This design was run with a modified .lib file in place of the original IHP SG13G2 PDK's. Gate delays, capacitances and power were changed (see the excerpt below), so these are not the results of the original IHP SG13G2. The PDK's .lef, .gds and wire RC files are unchanged.

[config.mk]
export PLATFORM = ihp-sg13g2
export DESIGN_NAME = lsu_align
export DESIGN_NICKNAME = d
export VERILOG_FILES = /design/src/rtl/lsu_align.sv
export SDC_FILE = /design/constraint.sdc
export NUM_CORES = 1
export LEC_CHECK = 0
export BUFFER_PORTS_ARGS = -buffer_cell sg13g2_buf_2
export CAP_MARGIN = 10
export CORE_UTILIZATION = 45
export DETAILED_ROUTE_END_ITERATION = 8
export LIB_FILES = /design/modified/sg13g2_stdcell_typ_1p20V_25C.lib
export PLACE_DENSITY = 0.72
export RECOVER_POWER = 50
export SLEW_MARGIN = 20
export SYNTH_ARGS = -nofsm -noshare
export SYNTH_HDL_FRONTEND = slang
export SYNTH_SLANG_ARGS = --single-unit
[constraint.sdc]
create_clock -name clk -period 2.8 [get_ports clk]
set_clock_uncertainty 0.05 [all_clocks]
set_input_delay 0 -clock clk [delete_from_list [all_inputs] [get_ports clk]]
set_output_delay 0 -clock clk [all_outputs]
set_load 0.01 [all_outputs]
[src/rtl/lsu_align.sv]
// Load/store alignment unit: maps byte/half/word/dword requests onto a word-wide memory port.
// Define LSU_MISALIGNED_SPLIT_EN to serve word-crossing accesses as two beats; otherwise they are rejected.
module lsu_align #(
  parameter int DATA_WIDTH = 32
) (
  input  logic                    clk,
  input  logic                    rst,
  input  logic                    req_valid,
  output logic                    req_ready,
  input  logic                    req_we,
  input  logic [2:0]              req_func,
  input  logic [31:0]             req_addr,
  input  logic [DATA_WIDTH-1:0]   req_wdata,
  output logic                    mem_en,
  output logic [DATA_WIDTH/8-1:0] mem_we,
  output logic [31:0]             mem_addr,
  output logic [DATA_WIDTH-1:0]   mem_din,
  input  logic [DATA_WIDTH-1:0]   mem_dout,
  output logic                    resp_valid,
  output logic [DATA_WIDTH-1:0]   resp_data,
  output logic                    resp_err
);

  localparam int B  = DATA_WIDTH / 8;
  localparam int OW = $clog2(B);
  localparam int SW = $clog2(DATA_WIDTH);
`ifdef LSU_MISALIGNED_SPLIT_EN
  localparam bit SPLIT_EN = 1'b1;
`else
  localparam bit SPLIT_EN = 1'b0;
`endif

  typedef enum logic [2:0] {IDLE, ACC0, ACC1, DONE, RESP} state_t;

  state_t          state_reg;
  logic [2:0]      func_reg;
  logic [OW-1:0]   off_reg;
  logic            we_reg;
`ifdef LSU_MISALIGNED_SPLIT_EN
  logic [DATA_WIDTH-1:0] wdata_reg;
  logic [DATA_WIDTH-1:0] beat0_reg;
  logic [B-1:0]          mask_hi_reg;
  logic                  split_reg;
`endif

  function automatic logic [3:0] size_of(input logic [2:0] f);
    case (f[1:0])
      2'd0:    return 4'd1;
      2'd1:    return 4'd2;
      2'd2:    return 4'd4;
      default: return 4'd8;
    endcase
  endfunction

  // Byte mask over two consecutive words; any bit in the upper word means the access splits.
  logic [OW-1:0]  req_off;
  logic [2*B-1:0] req_mask;
  logic           req_split;
  logic           req_illegal;

  always_comb begin
    req_off     = req_addr[OW-1:0];
    req_mask    = (2*B)'(((32'd1 << size_of(req_func)) - 32'd1) << req_off);
    req_split   = |req_mask[2*B-1:B];
    req_illegal = (req_func == 3'b111) || (req_we && req_func[2]) ||
                  (DATA_WIDTH == 32 && (req_func == 3'b011 || req_func == 3'b110));
  end

  logic [DATA_WIDTH-1:0] beat0;
  logic [DATA_WIDTH-1:0] beat1;
  logic [DATA_WIDTH-1:0] raw;
  logic [DATA_WIDTH-1:0] low_mask;
  logic [DATA_WIDTH-1:0] load_data;
  logic [3:0]            ld_size;
  logic [SW-1:0]         sign_idx;
  logic                  sign_ext;

  always_comb begin
`ifdef LSU_MISALIGNED_SPLIT_EN
    beat0 = split_reg ? beat0_reg : mem_dout;
`else
    beat0 = mem_dout;
`endif
    beat1     = mem_dout;
    raw       = DATA_WIDTH'({beat1, beat0} >> {off_reg, 3'b000});
    ld_size   = size_of(func_reg);
    low_mask  = ~({DATA_WIDTH{1'b1}} << {ld_size, 3'b000});
    sign_idx  = SW'({ld_size, 3'b000} - 7'd1);
    sign_ext  = !func_reg[2] && raw[sign_idx];
    load_data = (raw & low_mask) | (sign_ext ? ~low_mask : '0);
  end

  always_ff @(posedge clk or posedge rst) begin
    if (rst) begin
      state_reg   <= IDLE;
      req_ready   <= 1'b1;
      mem_en      <= 1'b0;
      mem_we      <= '0;
      mem_addr    <= '0;
      mem_din     <= '0;
      resp_valid  <= 1'b0;
      resp_err    <= 1'b0;
      resp_data   <= '0;
      func_reg    <= '0;
      off_reg     <= '0;
      we_reg      <= 1'b0;
`ifdef LSU_MISALIGNED_SPLIT_EN
      wdata_reg   <= '0;
      beat0_reg   <= '0;
      mask_hi_reg <= '0;
      split_reg   <= 1'b0;
`endif
    end else begin
      case (state_reg)
        IDLE: begin
          if (req_valid) begin
            func_reg  <= req_func;
            off_reg   <= req_off;
            we_reg    <= req_we;
            req_ready <= 1'b0;
`ifdef LSU_MISALIGNED_SPLIT_EN
            wdata_reg   <= req_wdata;
            mask_hi_reg <= req_mask[2*B-1:B];
            split_reg   <= req_split;
`endif
            if (req_illegal || (req_split && !SPLIT_EN)) begin
              state_reg  <= RESP;
              resp_valid <= 1'b1;
              resp_err   <= 1'b1;
              resp_data  <= '0;
            end else begin
              state_reg <= ACC0;
              mem_en    <= 1'b1;
              mem_addr  <= {req_addr[31:OW], {OW{1'b0}}};
              mem_we    <= req_we ? req_mask[B-1:0] : '0;
              mem_din   <= req_wdata << {req_off, 3'b000};
            end
          end
        end
        ACC0: begin
`ifdef LSU_MISALIGNED_SPLIT_EN
          if (split_reg) begin
            state_reg <= ACC1;
            mem_addr  <= mem_addr + 32'(B);
            mem_we    <= we_reg ? mask_hi_reg : '0;
            mem_din   <= wdata_reg >> (8 * (B - int'(off_reg)));
          end else
`endif
          begin
            state_reg <= DONE;
            mem_en    <= 1'b0;
            mem_we    <= '0;
          end
        end
`ifdef LSU_MISALIGNED_SPLIT_EN
        ACC1: begin
          beat0_reg <= mem_dout;
          mem_en    <= 1'b0;
          mem_we    <= '0;
          state_reg <= DONE;
        end
`endif
        DONE: begin
          resp_valid <= 1'b1;
          resp_err   <= 1'b0;
          resp_data  <= we_reg ? '0 : load_data;
          state_reg  <= RESP;
        end
        RESP: begin
          resp_valid <= 1'b0;
          resp_err   <= 1'b0;
          req_ready  <= 1'b1;
          state_reg  <= IDLE;
        end
        default: state_reg <= IDLE;
      endcase
    end
  end

endmodule

[ihp-sg13g2_excerpts/config.mk]
# Excerpt of ihp-sg13g2/config.mk
# The design's config.mk overrides what is set with ?=.
export DONT_USE_CELLS += \
sg13g2_lgcp_1 \
sg13g2_sighold \
sg13g2_slgcp_1 \
sg13g2_dfrbp_2
export IO_PLACER_V ?= Metal2
export IO_PLACER_H ?= Metal3
export CORE_MARGIN ?= 17.5
export PLACE_DENSITY ?= 0.65
export MIN_ROUTING_LAYER    ?= Metal2
export MAX_ROUTING_LAYER    ?= Metal5
[ihp-sg13g2_excerpts/tech.lef]
# Excerpt of ihp-sg13g2/lef/sg13g2_tech.lef
LAYER Metal2
  TYPE ROUTING ;
  DIRECTION VERTICAL ;
  PITCH 0.48 ;
  WIDTH 0.20 ;
END Metal2
LAYER Metal3
  TYPE ROUTING ;
  DIRECTION HORIZONTAL ;
  PITCH 0.42 ;
  WIDTH 0.20 ;
END Metal3
LAYER Metal4
  TYPE ROUTING ;
  DIRECTION VERTICAL ;
  PITCH 0.48 ;
  WIDTH 0.20 ;
END Metal4
LAYER Metal5
  TYPE ROUTING ;
  DIRECTION HORIZONTAL ;
  PITCH 0.42 ;
  WIDTH 0.20 ;
END Metal5
# Excerpt of ihp-sg13g2/lef/sg13g2_stdcell.lef
SITE CoreSite
  CLASS CORE ;
  SIZE 0.48 BY 3.78 ;
END CoreSite
[ihp-sg13g2_excerpts/setRC.tcl]
# Excerpt of ihp-sg13g2/setRC.tcl
# kohm/um and pF/um, for estimates until the routed wires are extracted.
set_layer_rc -layer Metal2 -resistance 2.53519E-03 -capacitance 1.69121E-04
set_layer_rc -layer Metal3 -resistance 1.54329E-03 -capacitance 1.82832E-04
set_layer_rc -layer Metal4 -resistance 6.31424E-04 -capacitance 1.66454E-04
set_layer_rc -layer Metal5 -resistance 6.84051E-04 -capacitance 8.57431E-05
set_wire_rc -signal -resistance 2.07259E-03 -capacitance 1.73072E-04
set_wire_rc -clock -resistance 2.48603E-03 -capacitance 1.44812E-04
[ihp-sg13g2_excerpts/modified/cells.lib]
/* modified .lib (not the original values) */
/* Excerpt of the modified library that the flow read. Cells: for some kinds of gate, the type with
   the most total area after synthesis. It also covers part of the worst setup path after synthesis.
   Delay tables are given for some arcs of that path, cut to the rows and columns near its slews and
   loads. Where several tables fit an arc's edges, the slowest sets its delay; tables that set no
   delay on this path are left out. Further tables are examples, with their first few index points
   only. Other cells, attributes and tables are omitted. */
/* /design/modified/sg13g2_stdcell_typ_1p20V_25C.lib (modified) */
library (sg13g2_stdcell_typ_1p20V_25C) {
  delay_model : table_lookup;
  capacitive_load_unit (1,pf);
  leakage_power_unit : "1pW";
  time_unit : "1ns";
  voltage_unit : "1V";
  input_threshold_pct_fall : 50;
  input_threshold_pct_rise : 50;
  nom_voltage : 1.2;
  output_threshold_pct_fall : 50;
  output_threshold_pct_rise : 50;
  slew_lower_threshold_pct_fall : 20;
  slew_lower_threshold_pct_rise : 20;
  slew_upper_threshold_pct_fall : 80;
  slew_upper_threshold_pct_rise : 80;
  power_lut_template (POWER_7x7ds1) {
    variable_1 : input_transition_time;
    variable_2 : total_output_net_capacitance;
  }
  lu_table_template (TIMING_DELAY_7x7ds1) {
    variable_1 : input_net_transition;
    variable_2 : total_output_net_capacitance;
  }
  power_lut_template (passive_POWER_7x1ds1) {
    variable_1 : input_transition_time;
  }
  cell (sg13g2_a21oi_1) {
    area : 9.072;
    cell_leakage_power : 67.5414;
    pin (Y) {
      direction : "output";
      function : "!((A1*A2)+B1)";
      timing () {
        related_pin : "A1";
        timing_sense : negative_unate;
        timing_type : combinational;
        cell_rise (TIMING_DELAY_7x7ds1) {
          index_1 ("0.0186, 0.0966, 0.174");
          index_2 ("0.001, 0.0234");
          values ( \
            "0.0361209, 0.137601", \
            "0.0559388, 0.162595", \
            "0.0667872, 0.183608" \
          );
        }
      }
    }
    pin (A1) {
      direction : "input";
      capacitance : 0.00283308;
      rise_capacitance : 0.00280676;
      fall_capacitance : 0.0028594;
    }
    pin (A2) {
      direction : "input";
      capacitance : 0.00286652;
      rise_capacitance : 0.00291007;
      fall_capacitance : 0.00282297;
    }
    pin (B1) {
      direction : "input";
      capacitance : 0.00270559;
      rise_capacitance : 0.00277187;
      fall_capacitance : 0.00263932;
    }
  }
  cell (sg13g2_and2_2) {
    area : 10.8864;
    pin (X) {
      direction : "output";
      function : "(A*B)";
      timing () {
        related_pin : "B";
        timing_sense : positive_unate;
        timing_type : combinational;
        cell_rise (TIMING_DELAY_7x7ds1) {
          index_1 ("0.0186, 0.0966");
          index_2 ("0.001, 0.0468");
          values ( \
            "0.0855179, 0.162576", \
            "0.118786, 0.196543" \
          );
        }
      }
    }
    pin (A) {
      direction : "input";
      capacitance : 0.00281789;
      rise_capacitance : 0.00282233;
      fall_capacitance : 0.00281344;
    }
    pin (B) {
      direction : "input";
      capacitance : 0.00283407;
      rise_capacitance : 0.00289867;
      fall_capacitance : 0.00276948;
    }
  }
  cell (sg13g2_and3_1) {
    area : 12.7008;
    cell_leakage_power : 134.929;
    pin (X) {
      direction : "output";
      function : "(A*B*C)";
      timing () {
        related_pin : "C";
        timing_sense : positive_unate;
        timing_type : combinational;
        cell_rise (TIMING_DELAY_7x7ds1) {
          index_1 ("0.0186, 0.0966");
          index_2 ("0.001, 0.0234, 0.039");
          values ( \
            "0.101936, 0.176541, 0.220206", \
            "0.13068, 0.205931, 0.249499" \
          );
        }
      }
    }
    pin (A) {
      direction : "input";
      capacitance : 0.00281465;
      rise_capacitance : 0.00280675;
      fall_capacitance : 0.00282254;
    }
    pin (B) {
      direction : "input";
      capacitance : 0.002791;
      rise_capacitance : 0.00283775;
      fall_capacitance : 0.00274424;
    }
    pin (C) {
      direction : "input";
      capacitance : 0.00279995;
      rise_capacitance : 0.00286004;
      fall_capacitance : 0.00273987;
    }
  }
  cell (sg13g2_buf_2) {
    area : 9.072;
    cell_leakage_power : 206.961;
    pin (X) {
      direction : "output";
      function : "A";
    }
    pin (A) {
      direction : "input";
      capacitance : 0.00314311;
      rise_capacitance : 0.0031956;
      fall_capacitance : 0.00309062;
    }
  }
  cell (sg13g2_buf_8) {
    area : 23.5872;
    pin (X) {
      direction : "output";
      function : "A";
      timing () {
        related_pin : "A";
        timing_sense : positive_unate;
        timing_type : combinational;
        cell_rise (TIMING_DELAY_7x7ds1) {
          index_1 ("0.0186, 0.0966");
          index_2 ("0.001, 0.1872, 0.312");
          values ( \
            "0.0407854, 0.093959, 0.125982", \
            "0.0683853, 0.122417, 0.154331" \
          );
        }
      }
    }
    pin (A) {
      direction : "input";
      capacitance : 0.0102789;
      rise_capacitance : 0.0104506;
      fall_capacitance : 0.0101073;
    }
  }
  cell (sg13g2_dfrbpq_1) {
    area : 48.9888;
    cell_leakage_power : 275.679;
    pin (Q) {
      direction : "output";
      function : "IQ";
      timing () {
        related_pin : "CLK";
        timing_sense : non_unate;
        timing_type : rising_edge;
        cell_fall (TIMING_DELAY_7x7ds1) {
          index_1 ("0.0186, 0.0966");
          index_2 ("0.001, 0.0234");
          values ( \
            "0.141942, 0.192389", \
            "0.176542, 0.227105" \
          );
        }
      }
    }
    pin (CLK) {
      direction : "input";
      capacitance : 0.00271429;
      rise_capacitance : 0.00290996;
      fall_capacitance : 0.002486;
      internal_power () {
        rise_power (passive_POWER_7x1ds1) {
          index_1 ("0.0186, 0.0966");
          values ( \
            "0.0110468, 0.0106605" \
          );
        }
      }
    }
    pin (D) {
      direction : "input";
      capacitance : 0.00139123;
      rise_capacitance : 0.00138134;
      fall_capacitance : 0.00140113;
    }
    pin (RESET_B) {
      direction : "input";
      capacitance : 0.00498493;
      rise_capacitance : 0.00499466;
      fall_capacitance : 0.00497681;
    }
    ff (IQ,IQN) {
      clear : "RESET_B'";
      clocked_on : "CLK";
      next_state : "D";
    }
  }
  cell (sg13g2_inv_1) {
    area : 5.4432;
    cell_leakage_power : 67.4134;
    pin (Y) {
      direction : "output";
      function : "!(A)";
      timing () {
        related_pin : "A";
        timing_sense : negative_unate;
        timing_type : combinational;
        cell_rise (TIMING_DELAY_7x7ds1) {
          index_1 ("0.0186, 0.0966");
          index_2 ("0.001, 0.0234, 0.039");
          values ( \
            "0.0183026, 0.0755582, 0.114042", \
            "0.0354517, 0.113367, 0.153384" \
          );
        }
      }
    }
    pin (A) {
      direction : "input";
      capacitance : 0.00384238;
      rise_capacitance : 0.00391173;
      fall_capacitance : 0.00377305;
    }
  }
  cell (sg13g2_mux2_1) {
    area : 18.144;
    pin (X) {
      direction : "output";
      function : "(!S*A0)+(S*A1)";
      timing () {
        related_pin : "S";
        timing_sense : negative_unate;
        timing_type : combinational;
        when : "(A0 * !A1)";
        cell_fall (TIMING_DELAY_7x7ds1) {
          index_1 ("0.0186, 0.0966");
          index_2 ("0.001, 0.0234");
          values ( \
            "0.145537, 0.214918", \
            "0.180592, 0.249897" \
          );
        }
      }
    }
    pin (A0) {
      direction : "input";
      capacitance : 0.00291958;
      rise_capacitance : 0.00296416;
      fall_capacitance : 0.00287498;
    }
    pin (A1) {
      direction : "input";
      capacitance : 0.00302884;
      rise_capacitance : 0.00307325;
      fall_capacitance : 0.00298444;
    }
    pin (S) {
      direction : "input";
      capacitance : 0.00530283;
      rise_capacitance : 0.00535142;
      fall_capacitance : 0.00525423;
    }
  }
  cell (sg13g2_mux4_1) {
    area : 38.1024;
    cell_leakage_power : 427.777;
    pin (X) {
      direction : "output";
      function : "(A0*(!S0*!S1))+(A1*(S0*!S1))+(A2*(!S0*S1))+(A3*(S0*S1))";
      internal_power () {
        related_pin : "S1";
        rise_power (POWER_7x7ds1) {
          index_1 ("0.0186, 0.0966");
          index_2 ("0.001, 0.0234, 0.039");
          values ( \
            "0.00951868, 0.00990166, 0.00996015", \
            "0.00989423, 0.0103581, 0.0103886" \
          );
        }
      }
    }
    pin (A0) {
      direction : "input";
      capacitance : 0.00292152;
      rise_capacitance : 0.00296717;
      fall_capacitance : 0.00287587;
    }
    pin (A1) {
      direction : "input";
      capacitance : 0.00289773;
      rise_capacitance : 0.00294058;
      fall_capacitance : 0.00285489;
    }
    pin (A2) {
      direction : "input";
      capacitance : 0.0029201;
      rise_capacitance : 0.00296394;
      fall_capacitance : 0.00287627;
    }
    pin (A3) {
      direction : "input";
      capacitance : 0.00298495;
      rise_capacitance : 0.00302756;
      fall_capacitance : 0.00294233;
    }
    pin (S0) {
      direction : "input";
      capacitance : 0.00866122;
      rise_capacitance : 0.0103222;
      fall_capacitance : 0.00700025;
    }
    pin (S1) {
      direction : "input";
      capacitance : 0.00526895;
      rise_capacitance : 0.00532697;
      fall_capacitance : 0.00521094;
    }
  }
  cell (sg13g2_nand2_1) {
    area : 7.2576;
    cell_leakage_power : 61.7467;
    pin (Y) {
      direction : "output";
      function : "!(A*B)";
      timing () {
        related_pin : "A";
        timing_sense : negative_unate;
        timing_type : combinational;
        cell_rise (TIMING_DELAY_7x7ds1) {
          index_1 ("0.0186, 0.0966, 0.174");
          index_2 ("0.001, 0.0234, 0.039");
          values ( \
            "0.0165841, 0.063408, 0.0949701", \
            "0.0319051, 0.0945445, 0.127232", \
            "0.0395509, 0.119215, 0.155807" \
          );
        }
      }
      internal_power () {
        related_pin : "B";
        rise_power (POWER_7x7ds1) {
          index_1 ("0.0186, 0.0966");
          index_2 ("0.001, 0.0234, 0.039");
          values ( \
            "0.00345267, 0.00371381, 0.00367013", \
            "0.00318265, 0.00347287, 0.00348206" \
          );
        }
      }
    }
    pin (A) {
      direction : "input";
      capacitance : 0.00256848;
      rise_capacitance : 0.0026056;
      fall_capacitance : 0.00253136;
    }
    pin (B) {
      direction : "input";
      capacitance : 0.00265053;
      rise_capacitance : 0.00275547;
      fall_capacitance : 0.00254558;
    }
  }
  cell (sg13g2_nor2b_1) {
    area : 9.072;
    cell_leakage_power : 85.9703;
    pin (Y) {
      direction : "output";
      function : "!(A+!B_N)";
    }
    pin (A) {
      direction : "input";
      capacitance : 0.00344971;
      rise_capacitance : 0.00353691;
      fall_capacitance : 0.0033625;
    }
    pin (B_N) {
      direction : "input";
      capacitance : 0.0026738;
      rise_capacitance : 0.00270943;
      fall_capacitance : 0.00263817;
    }
  }
  cell (sg13g2_nor3_2) {
    area : 16.3296;
    pin (Y) {
      direction : "output";
      function : "!(A+B+C)";
      timing () {
        related_pin : "B";
        timing_sense : negative_unate;
        timing_type : combinational;
        cell_rise (TIMING_DELAY_7x7ds1) {
          index_1 ("0.0186, 0.0966, 0.174");
          index_2 ("0.001, 0.0468");
          values ( \
            "0.0608156, 0.253231", \
            "0.083889, 0.280579", \
            "0.0975767, 0.305194" \
          );
        }
      }
    }
    pin (A) {
      direction : "input";
      capacitance : 0.00679643;
      rise_capacitance : 0.00671881;
      fall_capacitance : 0.00687405;
    }
    pin (B) {
      direction : "input";
      capacitance : 0.00678712;
      rise_capacitance : 0.00678518;
      fall_capacitance : 0.00678906;
    }
    pin (C) {
      direction : "input";
      capacitance : 0.00657478;
      rise_capacitance : 0.00677692;
      fall_capacitance : 0.00637264;
    }
  }
  cell (sg13g2_o21ai_1) {
    area : 9.072;
    cell_leakage_power : 89.9144;
    pin (Y) {
      direction : "output";
      function : "!((A1+A2)*B1)";
      timing () {
        related_pin : "A1";
        timing_sense : negative_unate;
        timing_type : combinational;
        cell_rise (TIMING_DELAY_7x7ds1) {
          index_1 ("0.0186, 0.0966");
          index_2 ("0.001, 0.0234, 0.039");
          values ( \
            "0.0427786, 0.143121, 0.21183", \
            "0.0610229, 0.16386, 0.23275" \
          );
        }
      }
    }
    pin (A1) {
      direction : "input";
      capacitance : 0.0034727;
      rise_capacitance : 0.00356811;
      fall_capacitance : 0.00337729;
    }
    pin (A2) {
      direction : "input";
      capacitance : 0.00344082;
      rise_capacitance : 0.00363337;
      fall_capacitance : 0.00324827;
    }
    pin (B1) {
      direction : "input";
      capacitance : 0.00330592;
      rise_capacitance : 0.00339861;
      fall_capacitance : 0.00321323;
    }
  }
  cell (sg13g2_or2_2) {
    area : 10.8864;
    cell_leakage_power : 131.133;
    pin (X) {
      direction : "output";
      function : "(A+B)";
      timing () {
        related_pin : "A";
        timing_sense : positive_unate;
        timing_type : combinational;
        cell_rise (TIMING_DELAY_7x7ds1) {
          index_1 ("0.0186, 0.0966, 0.174");
          index_2 ("0.001, 0.0468");
          values ( \
            "0.0599197, 0.124368", \
            "0.0973098, 0.16245", \
            "0.122852, 0.189921" \
          );
        }
      }
    }
    pin (A) {
      direction : "input";
      capacitance : 0.00309467;
      rise_capacitance : 0.00307991;
      fall_capacitance : 0.00310945;
    }
    pin (B) {
      direction : "input";
      capacitance : 0.00287737;
      rise_capacitance : 0.0029434;
      fall_capacitance : 0.00281134;
    }
  }
  cell (sg13g2_tielo) {
    area : 7.2576;
    cell_leakage_power : 62.4758;
    pin (L_LO) {
      direction : "output";
      function : "0";
    }
  }
}
The following results are with the modified .lib, not the original.
-- Cells and area after synthesis, for the excerpt's cell types
- instances and area (cell ; count ; area of all instances (µm²)):
    dfrbpq_1 ; 111 ; 5437.8
    mux4_1 ; 33 ; 1257.4
    mux2_1 ; 61 ; 1106.8
    nand2_1 ; 52 ; 377.4
    o21ai_1 ; 38 ; 344.7
    buf_2 ; 18 ; 163.3
    buf_8 ; 6 ; 141.5
    a21oi_1 ; 15 ; 136.1
    inv_1 ; 25 ; 136.1
    nor2b_1 ; 7 ; 63.5
    nor3_2 ; 3 ; 49.0
    or2_2 ; 3 ; 32.7
    and3_1 ; 1 ; 12.7
    and2_2 ; 1 ; 10.9
    tielo ; 1 ; 7.3
    types not in the excerpt (19) ; 131 ; 1454.8
    total ; 506 ; 10731.8

-- Worst setup path after synthesis, arc by arc
No wires, ideal clock.
- kind: flip-flop to flip-flop
- launch clock arrival: 0.0000 ns
- arcs (cell ; pins ; edges ; slew at the input (ns) ; load capacitance (pF) ; arc delay (ns) ; arrival at the output (ns)):
    dfrbpq_1 ; CLK -> Q ; rise -> fall ; 0.0000 ; 0.0201 ; 0.1767 ; 0.1767
    buf_16 ; A -> X ; fall -> fall ; 0.0638 ; 0.0327 ; 0.0659 ; 0.2426
    nor3_2 ; B -> Y ; fall -> rise ; 0.0172 ; 0.0029 ; 0.0684 ; 0.3110
    and2_2 ; B -> X ; rise -> rise ; 0.0605 ; 0.0112 ; 0.1207 ; 0.4317
    and3_1 ; C -> X ; rise -> rise ; 0.0418 ; 0.0104 ; 0.1420 ; 0.5737
    buf_8 ; A -> X ; rise -> rise ; 0.0599 ; 0.0522 ; 0.0701 ; 0.6438
    buf_16 ; A -> X ; rise -> rise ; 0.0297 ; 0.0740 ; 0.0554 ; 0.6992
    buf_16 ; A -> X ; rise -> rise ; 0.0238 ; 0.0512 ; 0.0500 ; 0.7492
    mux2_1 ; S -> X ; rise -> fall ; 0.0196 ; 0.0014 ; 0.1472 ; 0.8964
- data arrival time: 0.8964 ns
- required time: 2.6374 ns
- slack: 1.7410 ns

The following results are with the modified .lib, not the original.
==> impl_metrics.tcl <==
set metrics [dict create \
    fp.dieH_um 189 \
    die_area_um2 35900 \
    fillerInstances 1187 \
    grt_antenna_before_repair 0 \
    hold-worst-slack_ps 20.3 \
    via_count 5051 \
    cts_root_buffer "sg13g2_buf_8" \
    post_synth_and_or_nand_nor_area_fraction 0.130 \
    worst_ir_drop_vdd_uv 11000 \
    final_standard_cell_area_without_fillers_um2 14000 \
    post_cts.resized_instances 0 \
    path_common_cell "sg13g2_buf_1" \
    path_clk_slew_ps 20 \
    portBuffers 204 \
    critical_path_class "flop to flop" \
    timing.critical_path.cells "nor3_1 -> and2_1 -> and3_1 -> buf_1 -> buf_1 -> buf_1 -> buf_1 -> nand3_1 -> dlygate4sd3_1 -> o21ai_1" \
    synth_cells 506 \
    setup.worst_path.start "state_reg[0]" \
    mappedNetlistArea_um2 10700 \
    drt_wl_total_mm 25.5 \
    totalPowerFinal_uw 7450 \
    crit_path_top_delay_cell "sg13g2_dlygate4sd3_1" \
    tap-cell-count 0 \
    critPathBufInv 5 \
    number_of_antenna_violating_nets_in_the_routed_design 0 \
    metal3_length_mm 10.8 \
    highest_layer_used_for_signal_routing "Metal5" \
    mostFrequentLayoutCell "sg13g2_buf_1" \
    routed_wire_length_per_instance_um 31.5 \
    detailed_place_hpwl_mm 19.7 \
    ys_seq_elements 111 \
    crit_required_ps 2860 \
    global_route_wire_length_before_repair_mm 38.4 \
    cpLargestDelayFamily "buffers and inverters" \
    synth_comb_area_leader "multiplexers" \
    share_of_the_clock_period_used_by_the_worst_path 0.646 \
    drv_cap 0 \
    clkLatencyLatePin_ps 220 \
    firstDrtPassIters 4 \
    gp_congestion 0.606 \
    min-delay-start "req_wdata[9]" \
    initial_core_util 0.461 \
    clk_path_buf_depth 2 \
    slew_viol_final 0 \
    drc_violation_count_after_routing 0 \
    grt_setup_unrepaired "false" \
    dr.first_iter.drc_count 337 \
    utilization 0.602 \
    top_area_cells_in_the_synthesized_netlist "sg13g2_dfrbpq_1 51%, sg13g2_mux4_1 12%, sg13g2_mux2_1 10%, sg13g2_nand2_1 3.5%, sg13g2_o21ai_1 3.2%" \
    registers_with_the_most_flip_flops "mem_din (32), resp_data (32), mem_addr (30)" \
    static-leakage-power_uw 0.703 \
    synth_compound_gate_area_share 0.0613 \
    place_area_um2 12500 \
    post-route-min-period_ps 1810 \
    row_count 40 \
    synth.area.mux_share 0.235 \
    pwr_density_cell_nw_per_um2 531 \
    startpoint_type "flop" \
    diodes 0 \
    failed_checks "max-fanout violations" \
    reg2reg_from "state_reg[0]" \
    tritoncts_num_sinks 111 \
    hp-class "input port to flop" \
    syn_to_final_growth_pct 30.7 \
    io_pins 207 \
    route.layer.metal2.wl_mm 13.6 \
    kind_of_end_point_of_the_critical_path "flop" \
    h_tree_depth 4 \
    fmax_ghz 0.553 \
    crit_arrival_ps 1870 \
    cts.repair_timing.setup_buffer_count 0 \
    fp.coreArea_um2 23300 \
    setup_tns_final_ps 0 \
    netlist.top_cell.by_area "sg13g2_dfrbpq_1" \
    fp.dieW_um 189 \
    grt_start_max_net_pins 17 \
    yosysTopAreaCellShare 0.507 \
    synthXorXnorAreaFrac 0 \
    cts_inserted_buffers 17 \
    synth.yosys.warnings 1 \
    worst_slew_pin_slew_ps 359 \
    via_count_of_the_first_global_routing_pass 5217 \
    ys_seq_area_frac 0.507 \
    final_hold_viol_count 0 \
    status "complete, but fails checks" \
    grt_overflow_total 0 \
    critical_path_s_largest_stage_delay_ps 290 \
    worstPathMaxFanout 8 \
    total_track_usage 0.0953 \
    mostFrequentLayoutCells "164 x sg13g2_buf_1, 111 x sg13g2_dfrbpq_1, 104 x sg13g2_buf_2" \
    detailroute.wirelength.metal4_mm 1.08 \
    drv_fanout 1 \
    vias_per_cell 6.22 \
    final_layout_size_suffix_gt1_frac 0.167 \
    syn_area_cell_um2 21.2 \
    maxSlewHeadroom 0.857 \
    cts_tree "done" \
    netlist-cell-type-count 34 \
    final-setup-viol-count 0 \
    nNetsFinal 916 \
]
## worst register-to-register path, stage by stage, from the launching register on
cell and delay, ps:
sg13g2_dfrbpq_1 200, sg13g2_nor3_1 160, sg13g2_and2_1 160, sg13g2_and3_1 150, sg13g2_buf_1 160, sg13g2_buf_1 150, sg13g2_buf_1 140, sg13g2_buf_1 130
sg13g2_nand3_1 80, sg13g2_dlygate4sd3_1 290, sg13g2_o21ai_1 30
## path summary, 6_finish.rpt
path / depth (start not counted) / slack [ps] / to
worst min register to register: 2 / 190 / mem_din[17]
worst max-delay path: 10 / 990 / mem_din[3]
max in group asynchronous: 7 / 1740 / resp_data[31]
worst min-delay path: 4 / 20 / mem_din[17]
worst max register to register: 10 / 990 / mem_din[3]
min in group asynchronous: 3 / 240 / mem_addr[14]
## power by group
| group | internal (uW) | total, uW | switching, uW |
|---|---|---|---|
| Combinational | 1570 | 2480 | 910 |
| Clock | 1200 | 1650 | 449 |
| Sequential | 3060 | 3320 | 266 |
| Total | 5820 | 7450 | 1630 |
## final cells by class
type                       count  area [um^2]  area share
tie                            2         14.5     0.00103
timing repair buffer         328         3120       0.223
multi-input combinational    328         4560       0.325
sequential                   111         5440       0.388
inverter                      25          136     0.00970
clock buffer                  18          757      0.0539
## metal layers
metal / up-vias / track usage
Metal3: 172 / 0.142
Metal2: 2348 / 0.249
Metal5: - / 0
Metal1: 2527 / -
Metal4: 4 / 0.00298
## cells in the mapped netlist
cell type / count
sg13g2_dfrbpq_1: 111
sg13g2_mux2_1: 61
sg13g2_nand2_1: 52
sg13g2_o21ai_1: 38
sg13g2_nand3_1: 36
sg13g2_nand2b_1: 35
sg13g2_mux4_1: 33
sg13g2_inv_1: 25
sg13g2_buf_2: 18
sg13g2_a21oi_1: 15
sg13g2_a22oi_1: 9
sg13g2_buf_1: 9
sg13g2_mux2_2: 8
sg13g2_nor2_1: 7
sg13g2_nor2b_1: 7
sg13g2_buf_8: 6
sg13g2_a21o_1: 4
sg13g2_buf_4: 4
sg13g2_buf_16: 3
sg13g2_nand3b_1: 3
sg13g2_nor3_1: 3
sg13g2_nor3_2: 3
sg13g2_or2_2: 3
sg13g2_a221oi_1: 2
sg13g2_or3_1: 2
sg13g2_and2_1: 1
sg13g2_and2_2: 1
sg13g2_and3_1: 1
sg13g2_dlygate4sd2_1: 1
sg13g2_nand4_1: 1
sg13g2_nor2_2: 1
sg13g2_nor2b_2: 1
sg13g2_or4_1: 1
sg13g2_tielo: 1
## metrics by stage
stage / instances / setup WS [ps]
after global placement: 733 / 1310
after floorplan: 507 / 915
after CTS: 812 / 1080
after detailed placement: 733 / 1190
final: 812 / 990
after global routing: 812 / 859
## logic make-up after synthesis
logic type / after synthesis
AO/OA/AOI/OAI: 68
multiplexers: 102
flip-flops: 111
buffers and inverters: 66
AND/OR/NAND/NOR: 158
other: 1
## what timing repair did
| item | in CTS | in global routing |
|---|---|---|
| setup endpoints to repair | 0 | 0 |
| hold buffers | 61 | 0 |
| endpoints found under the hold margin | 70 | 0 |
No activity file was read; power rests on OpenSTA's default activity.
